===== src/rtl/equiv_pkg.sv =====
// equiv_pkg
// Shared definitions for the equivalence sweeper: FSM state encoding,
// default stimulus width and settle time, and the settle counter width.
// No ports; imported by equiv_sweeper and settle_timer.
package equiv_pkg;

  // Sweeper control states
  typedef enum logic [1:0] {
    ST_IDLE   = 2'd0,
    ST_SETTLE = 2'd1,
    ST_CHECK  = 2'd2,
    ST_DONE   = 2'd3
  } state_t;

  // Default stimulus width and settle time (settle time legal range 1..255)
  localparam int DEF_VEC_W         = 4;
  localparam int DEF_SETTLE_CYCLES = 20;

  // The settle countdown is always 8 bits wide, enough for 255 cycles
  localparam int CNT_W = 8;

endpackage


===== src/rtl/equiv_sweeper_settle_timer.sv =====
// settle_timer
// 8-bit down counter used to hold each stimulus vector for a fixed number of
// cycles before the responses are sampled.
// Ports:
//   clk        system clock
//   rst        asynchronous active-high reset, clears the count to 0
//   i_load     load i_load_val into the counter (has priority over i_tick)
//   i_load_val reload value
//   i_tick     decrement by one; the count saturates at zero
//   o_zero     high when the count is zero
module settle_timer
  import equiv_pkg::*;
(
  input  logic             clk,
  input  logic             rst,
  input  logic             i_load,
  input  logic [CNT_W-1:0] i_load_val,
  input  logic             i_tick,
  output logic             o_zero
);

  logic [CNT_W-1:0] r_count;

  // Counter register: a reload wins over a tick so that leaving CHECK and
  // starting a sweep both begin a fresh settle window; ticking stops at zero
  // so an idle tick can never wrap the count around to 255.
  always_ff @(posedge clk or posedge rst) begin
    if (rst) begin
      r_count <= '0;
    end else if (i_load) begin
      r_count <= i_load_val;
    end else if (i_tick && (r_count != '0)) begin
      r_count <= r_count - 1'b1;
    end
  end

  assign o_zero = (r_count == '0);

endmodule


===== src/rtl/equiv_sweeper.sv =====
// equiv_sweeper
// Walks a stimulus vector through every value 0..2^VEC_W-1, holds each value
// for SETTLE_CYCLES clocks, then compares the reference response with the
// minterm-form and maxterm-form responses. The first disagreement stops the
// sweep and latches which form(s) disagreed and on which vector.
// Ports:
//   clk       system clock
//   rst       asynchronous active-high reset
//   start     one-cycle request to begin a sweep (ignored while busy)
//   vec_out   registered stimulus driven to both implementations
//   resp_in   bit0 reference, bit1 minterm form, bit2 maxterm form
//   busy      sweep in progress
//   done      sweep finished; held until the next accepted start or reset
//   pass      with done: every vector matched
//   fail_min  with done: reference and minterm form disagreed
//   fail_max  with done: reference and maxterm form disagreed
//   fail_vec  with done and !pass: the vector that disagreed
module equiv_sweeper
  import equiv_pkg::*;
#(
  parameter int VEC_W         = DEF_VEC_W,
  parameter int SETTLE_CYCLES = DEF_SETTLE_CYCLES
) (
  input  logic             clk,
  input  logic             rst,
  input  logic             start,
  output logic [VEC_W-1:0] vec_out,
  input  logic [2:0]       resp_in,
  output logic             busy,
  output logic             done,
  output logic             pass,
  output logic             fail_min,
  output logic             fail_max,
  output logic [VEC_W-1:0] fail_vec
);

  // SETTLE is entered with the count at SETTLE_CYCLES-1 and leaves when it
  // reaches zero, which makes the settle window exactly SETTLE_CYCLES long.
  localparam logic [CNT_W-1:0] LOAD_VAL = CNT_W'(SETTLE_CYCLES - 1);
  localparam logic [VEC_W-1:0] LAST_VEC = {VEC_W{1'b1}};

  state_t           r_state;
  logic [VEC_W-1:0] r_vec;
  logic             r_busy;
  logic             r_done;
  logic             r_pass;
  logic             r_fail_min;
  logic             r_fail_max;
  logic [VEC_W-1:0] r_fail_vec;

  logic w_min_err;
  logic w_max_err;
  logic w_err;
  logic w_accept;
  logic w_advance;
  logic w_load;
  logic w_tick;
  logic w_zero;

  // Response comparison; resp_in is only looked at during the CHECK cycle,
  // after the settle window, so it is used without a synchronizer.
  assign w_min_err = resp_in[0] ^ resp_in[1];
  assign w_max_err = resp_in[0] ^ resp_in[2];
  assign w_err     = w_min_err | w_max_err;

  // A start is honoured only from IDLE or DONE; the counter is reloaded on
  // that edge and again whenever CHECK moves on to the next vector.
  assign w_accept  = ((r_state == ST_IDLE) || (r_state == ST_DONE)) && start;
  assign w_advance = (r_state == ST_CHECK) && !w_err && (r_vec != LAST_VEC);
  assign w_load    = w_accept | w_advance;
  assign w_tick    = (r_state == ST_SETTLE);

  settle_timer u_settle_timer (
    .clk        (clk),
    .rst        (rst),
    .i_load     (w_load),
    .i_load_val (LOAD_VAL),
    .i_tick     (w_tick),
    .o_zero     (w_zero)
  );

  // Sweep controller. Every output is a register so vec_out only moves on the
  // start edge or the edge leaving CHECK, and the verdict stays frozen in DONE.
  // The all-ones vector ends the sweep instead of wrapping back to zero.
  always_ff @(posedge clk or posedge rst) begin
    if (rst) begin
      r_state    <= ST_IDLE;
      r_vec      <= '0;
      r_busy     <= 1'b0;
      r_done     <= 1'b0;
      r_pass     <= 1'b0;
      r_fail_min <= 1'b0;
      r_fail_max <= 1'b0;
      r_fail_vec <= '0;
    end else begin
      case (r_state)
        ST_IDLE, ST_DONE: begin
          if (start) begin
            r_vec      <= '0;
            r_busy     <= 1'b1;
            r_done     <= 1'b0;
            r_pass     <= 1'b0;
            r_fail_min <= 1'b0;
            r_fail_max <= 1'b0;
            r_fail_vec <= '0;
            r_state    <= ST_SETTLE;
          end
        end
        ST_SETTLE: begin
          if (w_zero) begin
            r_state <= ST_CHECK;
          end
        end
        ST_CHECK: begin
          if (w_err) begin
            r_fail_min <= w_min_err;
            r_fail_max <= w_max_err;
            r_fail_vec <= r_vec;
            r_pass     <= 1'b0;
            r_done     <= 1'b1;
            r_busy     <= 1'b0;
            r_state    <= ST_DONE;
          end else if (r_vec != LAST_VEC) begin
            r_vec   <= r_vec + 1'b1;
            r_state <= ST_SETTLE;
          end else begin
            r_pass  <= 1'b1;
            r_done  <= 1'b1;
            r_busy  <= 1'b0;
            r_state <= ST_DONE;
          end
        end
        default: begin
          r_state <= ST_IDLE;
        end
      endcase
    end
  end

  assign vec_out  = r_vec;
  assign busy     = r_busy;
  assign done     = r_done;
  assign pass     = r_pass;
  assign fail_min = r_fail_min;
  assign fail_max = r_fail_max;
  assign fail_vec = r_fail_vec;

endmodule


===== config.mk =====
export PLATFORM = ihp-sg13g2
export DESIGN_NAME = equiv_sweeper
export DESIGN_NICKNAME = d
export VERILOG_FILES = /design/src/rtl/equiv_pkg.sv /design/src/rtl/equiv_sweeper_settle_timer.sv /design/src/rtl/equiv_sweeper.sv
export SDC_FILE = /design/constraint.sdc
export NUM_CORES = 1
export LEC_CHECK = 0
export BUFFER_PORTS_ARGS = -buffer_cell sg13g2_buf_2
export CAP_MARGIN = 20
export CORE_AREA = 22 22 85 88
export DETAILED_ROUTE_END_ITERATION = 16
export DIE_AREA = 0 0 107 110
export PLACE_DENSITY = 0.9
export SKIP_CTS_REPAIR_TIMING = 1
export SLEW_MARGIN = 40
export SYNTH_ARGS = -nofsm -noshare
export SYNTH_HDL_FRONTEND = slang
export SYNTH_SLANG_ARGS = --single-unit

===== constraint.sdc =====
create_clock -name clk -period 1.4 [get_ports clk]
set_clock_uncertainty 0.15 [all_clocks]
set_input_delay 0.07 -clock clk [delete_from_list [all_inputs] [get_ports clk]]
set_output_delay 0.07 -clock clk [all_outputs]
set_load 0.1 [all_outputs]

* Word-level counts from Yosys, hierarchy flattened
Index checks and enable logic that the tools add are counted.
** Storage, ports and cells
- Latch bits :: 0
- Logic and storage cells :: 68
- ROM bits :: 0
- Input bits :: 6
- Output and inout port bits :: 13
- Flip-flop bits (word level) :: 23
- Memories kept :: 0
- Memory bits (writable) :: 0
** Cells by class
- Order comparisons :: 0
- Add/subtract/negate cells :: 2
- Equality and inequality tests :: 10
- Div/mod/pow operators :: 0
- Shifts and indexed selects :: 0
- Multiplexer cells :: 27
- Multipliers :: 0
- Bitwise gates (word level) :: 4
- Reduce and logical (&&, ||, !) cells :: 16
** Operator list (number)
- $mux 4 :: 4
- $mux 8 :: 2
- $pmux 4 s2 :: 2
- $pmux 1 s2 :: 5
- $mux 1 :: 9
- $logic_not 8->1 :: 1
- $mux 2 :: 4
- $ne 2x2->1 const B :: 4
- $reduce_bool 8->1 :: 1
- $sub 8x1->8 const B :: 1
- $pmux 2 s3 :: 1
- $reduce_and 3->1 :: 2
- $add 4x1->4 const B :: 1
- $eq 2x2->1 const B :: 2
- $logic_and 1x1->1 :: 4
- $ne 4x4->1 const B :: 1
- $reduce_and 4->1 :: 1
- $reduce_bool 2->1 :: 2
- $ne 3x3->1 const B :: 1
- $eq 2x1->1 const B :: 1
- $logic_not 2->1 :: 1
- $ne 2x1->1 const B :: 1
- $or 1x1->1 :: 2
- $reduce_and 2->1 :: 1
- other kinds (4) :: 5

* Logic depth before layout (Yosys ltp)
Gate-level depths: netlist of run 1.
- Depth after elaboration :: 7
- Mapped depth :: 7
- Mapped depth without buffers :: 4

* By module
From an unflattened synthesis of run 1, not the netlist that was laid out.
** Second synthesis, totals
- Cell total of the unflattened synthesis :: 150
- Area total of the unflattened synthesis :: 2331.3 µm²
** Modules (own cells, without submodules)
- equiv_sweeper :: sequential area each 734.8 µm², cells each 93, area an instance 1489.6 µm², instances 1
- settle_timer :: sequential area each 391.9 µm², cells each 57, area an instance 841.7 µm², instances 1

* Worst setup path after synthesis of run 1
OpenSTA, ideal clock, no wires.
- Kind :: flip-flop to flip-flop
- Start point :: register r_vec[0] (netlist: vec_out[0])
- End point :: register u_settle_timer.r_count[7]
- Setup slack :: -11 ps
- Setup time :: 129 ps
- Data arrival time :: 1132 ps
- Path buffers :: 1
- Stages on the path, launching flop included :: 6
- Clock period less this slack :: 1411 ps
- Cell sequence :: dfrbpq_1 -> and3_1 -> a221oi_1 -> or2_1 -> buf_2 -> nor3_1
** On the way
- Word-level cells in the longest chain between the ends :: 4
** Ends and longest elaborated chain
- start: declaration :: line equiv_sweeper.sv:43 : logic [VEC_W-1:0] r_vec;
- start signal: assignment :: line equiv_sweeper.sv:124 : r_vec <= r_vec + 1'b1;
- $ne 4x4->1 (*) :: line equiv_sweeper.sv:69 : assign w_advance = (r_state == ST_CHECK) && !w_err && (r_vec != LAST_VEC);
- $logic_and 1x1->1 (*) :: line equiv_sweeper.sv:69
- $or 1x1->1 (*) :: line equiv_sweeper.sv:70 : assign w_load = w_accept | w_advance;
- $mux 8 or $reduce_bool 2->1 (tied branches)
- end signal: assignment :: line equiv_sweeper_settle_timer.sv:31 : r_count <= i_load_val;
- end signal: assignment :: line equiv_sweeper_settle_timer.sv:33 : r_count <= r_count - 1'b1;
- end: declaration :: line equiv_sweeper_settle_timer.sv:22 : logic [CNT_W-1:0] r_count;
Mark *: on every way between the ends. The rest lies on a longest branch, timed or not.
A chain may end at the register's enable or synchronous reset.

* Worst setup path in the final report of run 1
- Start point :: input resp_in[1]
- End point :: register r_vec[2] (netlist: vec_out[2])
** On the way
- Word-level cells in the longest chain between the ends :: 4
** Ends and longest elaborated chain
- start: declaration :: line equiv_sweeper.sv:28 : input logic [2:0] resp_in,
- $xor 1x1->1 :: line equiv_sweeper.sv:62 : assign w_min_err = resp_in[0] ^ resp_in[1];
- $or 1x1->1 :: line equiv_sweeper.sv:64 : assign w_err = w_min_err | w_max_err;
- $ne 2x2->1 (no source line)
- $reduce_and 4->1 (no source line)
No other way between the ends.

==> results of run 1 <==
worst max-delay path, delay by kind of cell:
family | cells | cell delay [ns]
buffers and inverters | 2 | 0.45
AOI/OAI and AO/OA | 2 | 0.35
and+or+nand+nor | 2 | 0.39
area by class of cell:
cell class / count / area, sq um / area share
Inverter: 7 / 38.1 / 0.0155
Sequential cell: 23 / 1130 / 0.459
Timing Repair Buffer: 30 / 307 / 0.125
Clock inverter: 1 / 5.44 / 0.00221
Clock buffer: 7 / 59.9 / 0.0243
Multi-Input combinational cell: 88 / 922 / 0.375
flip-flops by register name, summed over array words and instances, names as in the netlist:
register and count:
u_settle_timer.r_count 8, fail_min 1, vec_out 4, done 1
r_state 2, busy 1, pass 1, fail_vec 4
fail_max 1
stage by stage:
step                hold WS, ns  power (uW)
finish                    0.149        2300
global route              0.168        2420
CTS                     -0.0752        2300
detailed placement        0.134        2070
global placement          0.127        2040
floorplan                0.0432        1910
power by group through the flow:
| stage | logic [uW] | registers (uW) | clock network [uW] |
|---|---|---|---|
| after floorplan | 464 | 1450 | 0 |
| after global placement | 781 | 1260 | 0 |
| after detailed placement | 799 | 1280 | 0 |
| after CTS | 810 | 1260 | 232 |
| after global routing | 891 | 1280 | 254 |
| final | 820 | 1260 | 224 |
worst min-delay path by stage:
stage | from | endpoint | slack (ns) | cells after the start
6_report | resp_in[0] | vec_out[3] | 0.15 | 5
5_1_grt | resp_in[0] | vec_out[3] | 0.17 | 5
4_1_cts | resp_in[1] | fail_min | -0.08 | 3
3_5_place_dp | fail_min | fail_min | 0.13 | 2
3_3_place_gp | fail_min | fail_min | 0.13 | 2
2_1_floorplan | start | busy | 0.04 | 2
cell families (layout without fill, tap and decap cells):
logic type / count (synthesis) / in the layout / share of synthesized area
muxes: 6 / 6 / 0.0512
AOI/OAI and AO/OA: 26 / 26 / 0.120
xor gates and xnor gates: 2 / 2 / 0.0137
and+or+nand+nor: 54 / 54 / 0.249
DFF: 23 / 23 / 0.530
buffers and inverters: 10 / 45 / 0.0359
Yosys cell counts, types with 2 or more instances:
master	instances	share of area
dfrbpq_1	23	0.53
o21ai_1	13	0.056
nor2_1	10	0.034
a21oi_1	7	0.030
inv_1	7	0.018
mux2_1	6	0.051
nand2_1	5	0.017
or2_1	5	0.021
and2_1	4	0.017
nand2b_1	4	0.017
nand3_1	4	0.017
nor2b_1	4	0.017
a22oi_1	3	0.015
and3_1	3	0.018
nor3_1	3	0.013
or3_1	3	0.018
buf_4	2	0.014
nand3b_1	2	0.012
xnor2_1	2	0.014
layer usage:
layer / part of all wire / track usage
Metal4: 0.026 / 0
Metal3: 0.44 / 0.0713
Metal2: 0.53 / 0.125
Metal5: 0 / 0
==> flow_summary_export.csv, run 1 <==
group,metric,value,unit
timing,tightest_slew,0.259,ns
route,dr_total_vias,952,
die,placementRows,17,
finish,final_common_cell,"buf_2",
place,place_inst,142,
finish,stdcell_area,2460,sq um
place,portBuffers,18,
clock_network,clock_path_buffers,2,
die,die_x,107,um
grt,grt_pass1_wl,5860,um
worst_setup_path,cp.arrival,1.26,ns
timing,drv_fanout,0,
power,intPower,1540,uW
worst_setup_path,critical-path-max-stage-delay,0.36,ns
die,coreArea,4040,sq um
worst_setup_path,worst-r2r-cell-count,5,
worst_setup_path,end_kind,"register",
route,drc,0,
power,power_switching,759,uW
finish,fin_nets,161,
min_path,min_path_type,"in -> reg",
timing,clock.fmax,756,MHz
route,routed-wl-metal3,1630,um
power,p_sw_frac,0.330,
route,dr_wl_metal4,97,um
worst_setup_path,worstReg2RegStart,"u_settle_timer.r_count[2]",
clock_network,cts_tree,"built",
power,pwr-share-clk,0.097,
route,vias_per_cell,6.10,
finish,syn2layout_area_growth,15.8,%
timing,fin_crit_sh,0.945,
synthesis,synth_cells,121,
route,drt_iter0_drc,91,
synthesis,syn-num-nets,127,
synthesis,yosysSeqAreaShare,0.530,
worst_setup_path,worst_path_max_delay_cell,"dlygate4sd3_1",
grt,grt_pass1_vias,929,
finish,layout-drive-gt1-share,0.205,
worst_setup_path,crit_required,1.34,ns
clock_network,clk_pin_slew,0.08,ns
synthesis,synth_seq_cells,23,
grt,grt-ovfl-total,0,
synthesis,synthFlopType,"dfrbpq_1",
finish,final_cell_mix,"buf_2, dfrbpq_1, o21ai_1",
synthesis,synth.avg_cell_area,17.6,sq um
grt,antenna_found_initial,0,
finish,final_cells,156,
worst_setup_path,r2r_slack,0.08,ns
worst_setup_path,critPathMaxFanout,6,
die,dieArea,11800,sq um
clock_network,clk-insertion-delay-late,0.20,ns
timing,min_period,1.32,ns
power,leakage,0.113,uW
place,dpl_cell_area,2300,sq um
outcome,status,"completed",
die,start_util,0.526,
die,die_h,110,um
die,io-pin-count,19,
die,nWellTaps,0,
power,power_density,936,nW/um^2
clock_network,numClockSinks,23,
clock_network,cts_buffers,5,
route,avgRoutedWirePerCell,23.9,um
clock_network,root_buffer,"buf_2",
grt,grt_max_degree,9,
power,ir_worst_vdd,8.24,mV
power,pwr-share-comb,0.356,
worst_setup_path,crit_type,"in -> reg",
timing,rsz0062_at_grt,"no",
route,final_antenna_net_count,0,
route,dr.pass1.iters,4,
worst_setup_path,critPathLaunchType,"primary input",
worst_setup_path,cp_cell_sequence,"dlygate4sd3_1, buf_2, or3_1, a221oi_1, or2_1, o21ai_1",
route,wl,3720,um
grt,grt_usage,0.0475,
timing,finalMaxSlewViolations,0,
timing,tns,0,ns
place,dp_hpwl,2950,um
worst_setup_path,crit_start,"resp_in[1]",
worst_setup_path,crit_path_end,"vec_out[2]",
place,place_congestion,0.477,
timing,setup_viol,0,
synthesis,synth_cell_types,30,
route,metal2Wirelength,1990,um
finish,nFillCells,207,
timing,worst_slack,0.0765,ns
finish,fin_util,0.609,
finish,num_antenna_cells,0,
synthesis,yosys_warnings,1,
synthesis,synth_area,2120,sq um
job,cap_viol_max_count,0,
place,dp_slack,0.0935,ns
timing,max_slew_margin,0.897,
worst_setup_path,rr_endpoint,"u_settle_timer.r_count[0]",
power,seqPwrFrac,0.547,
clock_network,cts.htree.levels,2,
timing,hold_viol,0,
(Power assumes the default switching activity.)
==> run 2, diff against run 1 <==
--- a/config.mk
+++ b/config.mk
@@ -10,7 +10,9 @@
 export CORE_AREA = 22 22 85 88
 export DETAILED_ROUTE_END_ITERATION = 16
 export DIE_AREA = 0 0 107 110
+export GPL_ROUTABILITY_DRIVEN = 1
 export PLACE_DENSITY = 0.9
+export SETUP_SLACK_MARGIN = 0.1
 export SKIP_CTS_REPAIR_TIMING = 1
 export SLEW_MARGIN = 40
 export SYNTH_ARGS = -nofsm -noshare
==> run 2 against run 1 <==
  * Global-route usage is 0.12 points lower
  * Count of clock-buffer cells in the layout did not move
  * Final cell count is 5.8% higher
  * Combinational power is 6.5% higher
  * Worst setup slack improved by 0.077 ns
  * Via count is 6.9% higher
  * Critical path depth fell by 1
  * Power up 2.6%
  * Hold slack got worse by 0.020 ns
  * Utilization grew 1.8 points
  * Die area is the same
  * Non-clock buffer count up 9
  * Critical path type is now reg -> reg
==> flow_summary_export.csv, run 2 (synthesized netlist as in run 1, its figures left out) <==
group,metric,value,unit
outcome,status,"completed",
clock_network,cts_buffers,5,
finish,final_cell_mix,"buf_2, dfrbpq_1, buf_1",
route,routed-wl-metal3,1670,um
worst_setup_path,crit_type,"reg -> reg",
clock_network,clk-insertion-delay-late,0.21,ns
die,dieArea,11800,sq um
finish,fin_nets,170,
timing,whs,0.129,ns
worst_setup_path,r2r_slack,0.15,ns
finish,syn2layout_area_growth,19.3,%
die,die_h,110,um
die,nWellTaps,0,
timing,min_period,1.25,ns
die,placementRows,17,
timing,tns,0,ns
grt,grt_pass1_vias,932,
timing,drv_fanout,0,
timing,worst_slack,0.153,ns
route,drc,0,
clock_network,clock_path_buffers,2,
die,coreArea,4040,sq um
worst_setup_path,worst-r2r-cell-count,5,
power,power_density,932,nW/um^2
worst_setup_path,critPathMaxFanout,6,
min_path,hold_end,"r_state[1]",
grt,grt_usage,0.0464,
route,vias_per_cell,6.17,
place,place_congestion,0.485,
grt,grt_max_degree,9,
clock_network,clk_pin_slew,0.07,ns
clock_network,root_buffer,"buf_2",
grt,grt_pass1_wl,5850,um
worst_setup_path,critPathLaunchType,"register",
worst_setup_path,rr_endpoint,"u_settle_timer.r_count[4]",
route,drt_iter0_drc,94,
timing,tightest_slew,0.279,ns
worst_setup_path,cp.arrival,1.17,ns
route,dr_wl_metal4,164,um
timing,fin_crit_sh,0.891,
worst_setup_path,crit_required,1.33,ns
timing,hold_viol,0,
min_path,hold_start,"resp_in[1]",
timing,setup_viol,0,
timing,max_slew_margin,0.889,
worst_setup_path,worstReg2RegStart,"u_settle_timer.r_count[0]",
grt,grt-ovfl-total,0,
route,dr.pass1.iters,4,
finish,final_common_cell,"buf_2",
finish,largest_reg_flops,8,
finish,fin_util,0.627,
finish,num_antenna_cells,0,
finish,top_register,"u_settle_timer.r_count",
finish,nFillCells,198,
timing,finalMaxSlewViolations,0,
die,start_util,0.526,
route,metal2Wirelength,2050,um
min_path,min_path_type,"in -> reg",
clock_network,cts_tree,"built",
clock_network,cts.htree.levels,2,
route,final_antenna_net_count,0,
power,leakage,0.110,uW
timing,clock.fmax,802,MHz
route,dr_total_vias,1018,
power,ir_worst_vdd,7.59,mV
grt,antenna_found_initial,0,
timing,rsz0062_at_grt,"no",
place,portBuffers,18,
route,avgRoutedWirePerCell,23.5,um
finish,layout-drive-gt1-share,0.212,
clock_network,numClockSinks,23,
min_path,hold_path_depth,4,
worst_setup_path,end_kind,"register",
die,io-pin-count,19,
route,wl,3880,um
place,dp_slack,0.116,ns
job,cap_viol_max_count,0,
place,dp_hpwl,2860,um
die,die_x,107,um
-- run 2: cell types whose count changed in the layout (fill, tap and decap cells not counted) --
cell      previous run  this run
dfrbpq_1            22        20
dfrbpq_2             1         3
buf_1                7        16
nand2b_2             1         2
nand2b_1             4         3
-- run 2: cell type report --
class,count,area [sq um],share of cell area
Clock buffer,7,59.9,0.0236
Clock inverter,1,5.44,0.00215
Inverter,7,38.1,0.0150
Multi-Input combinational cell,88,927,0.366
Sequential cell,23,1130,0.447
Timing Repair Buffer,39,372,0.147
-- run 2: per-stage QoR --
stage,instances,cell area (sq um),power (uW)
3_3_place_gp,143,2310,2040
5_1_grt,165,2530,2490
2_1_floorplan,121,2130,1910
3_5_place_dp,143,2310,2080
4_1_cts,151,2370,2300
6_report,165,2530,2360
-- run 2: critical path, stage by stage, from the launching register on --
cell	delay, ns
dfrbpq_1	0.23
or2_2	0.17
nor4_2	0.21
buf_1	0.18
nor3_1	0.07
nand3b_1	0.12
-- run 2: where the power goes --
group	switching, uW	total [uW]	internal, uW
clock network	143	233	89.6
registers	103	1260	1150
logic	540	873	333
-- run 2: per-layer routing --
metal,global-route usage,share of wire
Metal2,0.122,0.53
Metal3,0.0691,0.43
Metal4,0.000408,0.042
Metal5,0,0
-- run 2: worst max-delay path by stage --
| stage | startpoint | to | slack (ns) | depth (start not counted) |
|---|---|---|---|---|
| after floorplan | vec_out[3] | u_settle_timer.r_count[7] | 0.14 | 4 |
| after global placement | u_settle_timer.r_count[2] | u_settle_timer.r_count[4] | 0.15 | 5 |
| after detailed placement | u_settle_timer.r_count[2] | u_settle_timer.r_count[4] | 0.12 | 5 |
| after CTS | u_settle_timer.r_count[2] | u_settle_timer.r_count[4] | 0.08 | 5 |
| after global routing | u_settle_timer.r_count[0] | u_settle_timer.r_count[4] | 0.08 | 5 |
| final | u_settle_timer.r_count[0] | u_settle_timer.r_count[4] | 0.15 | 5 |
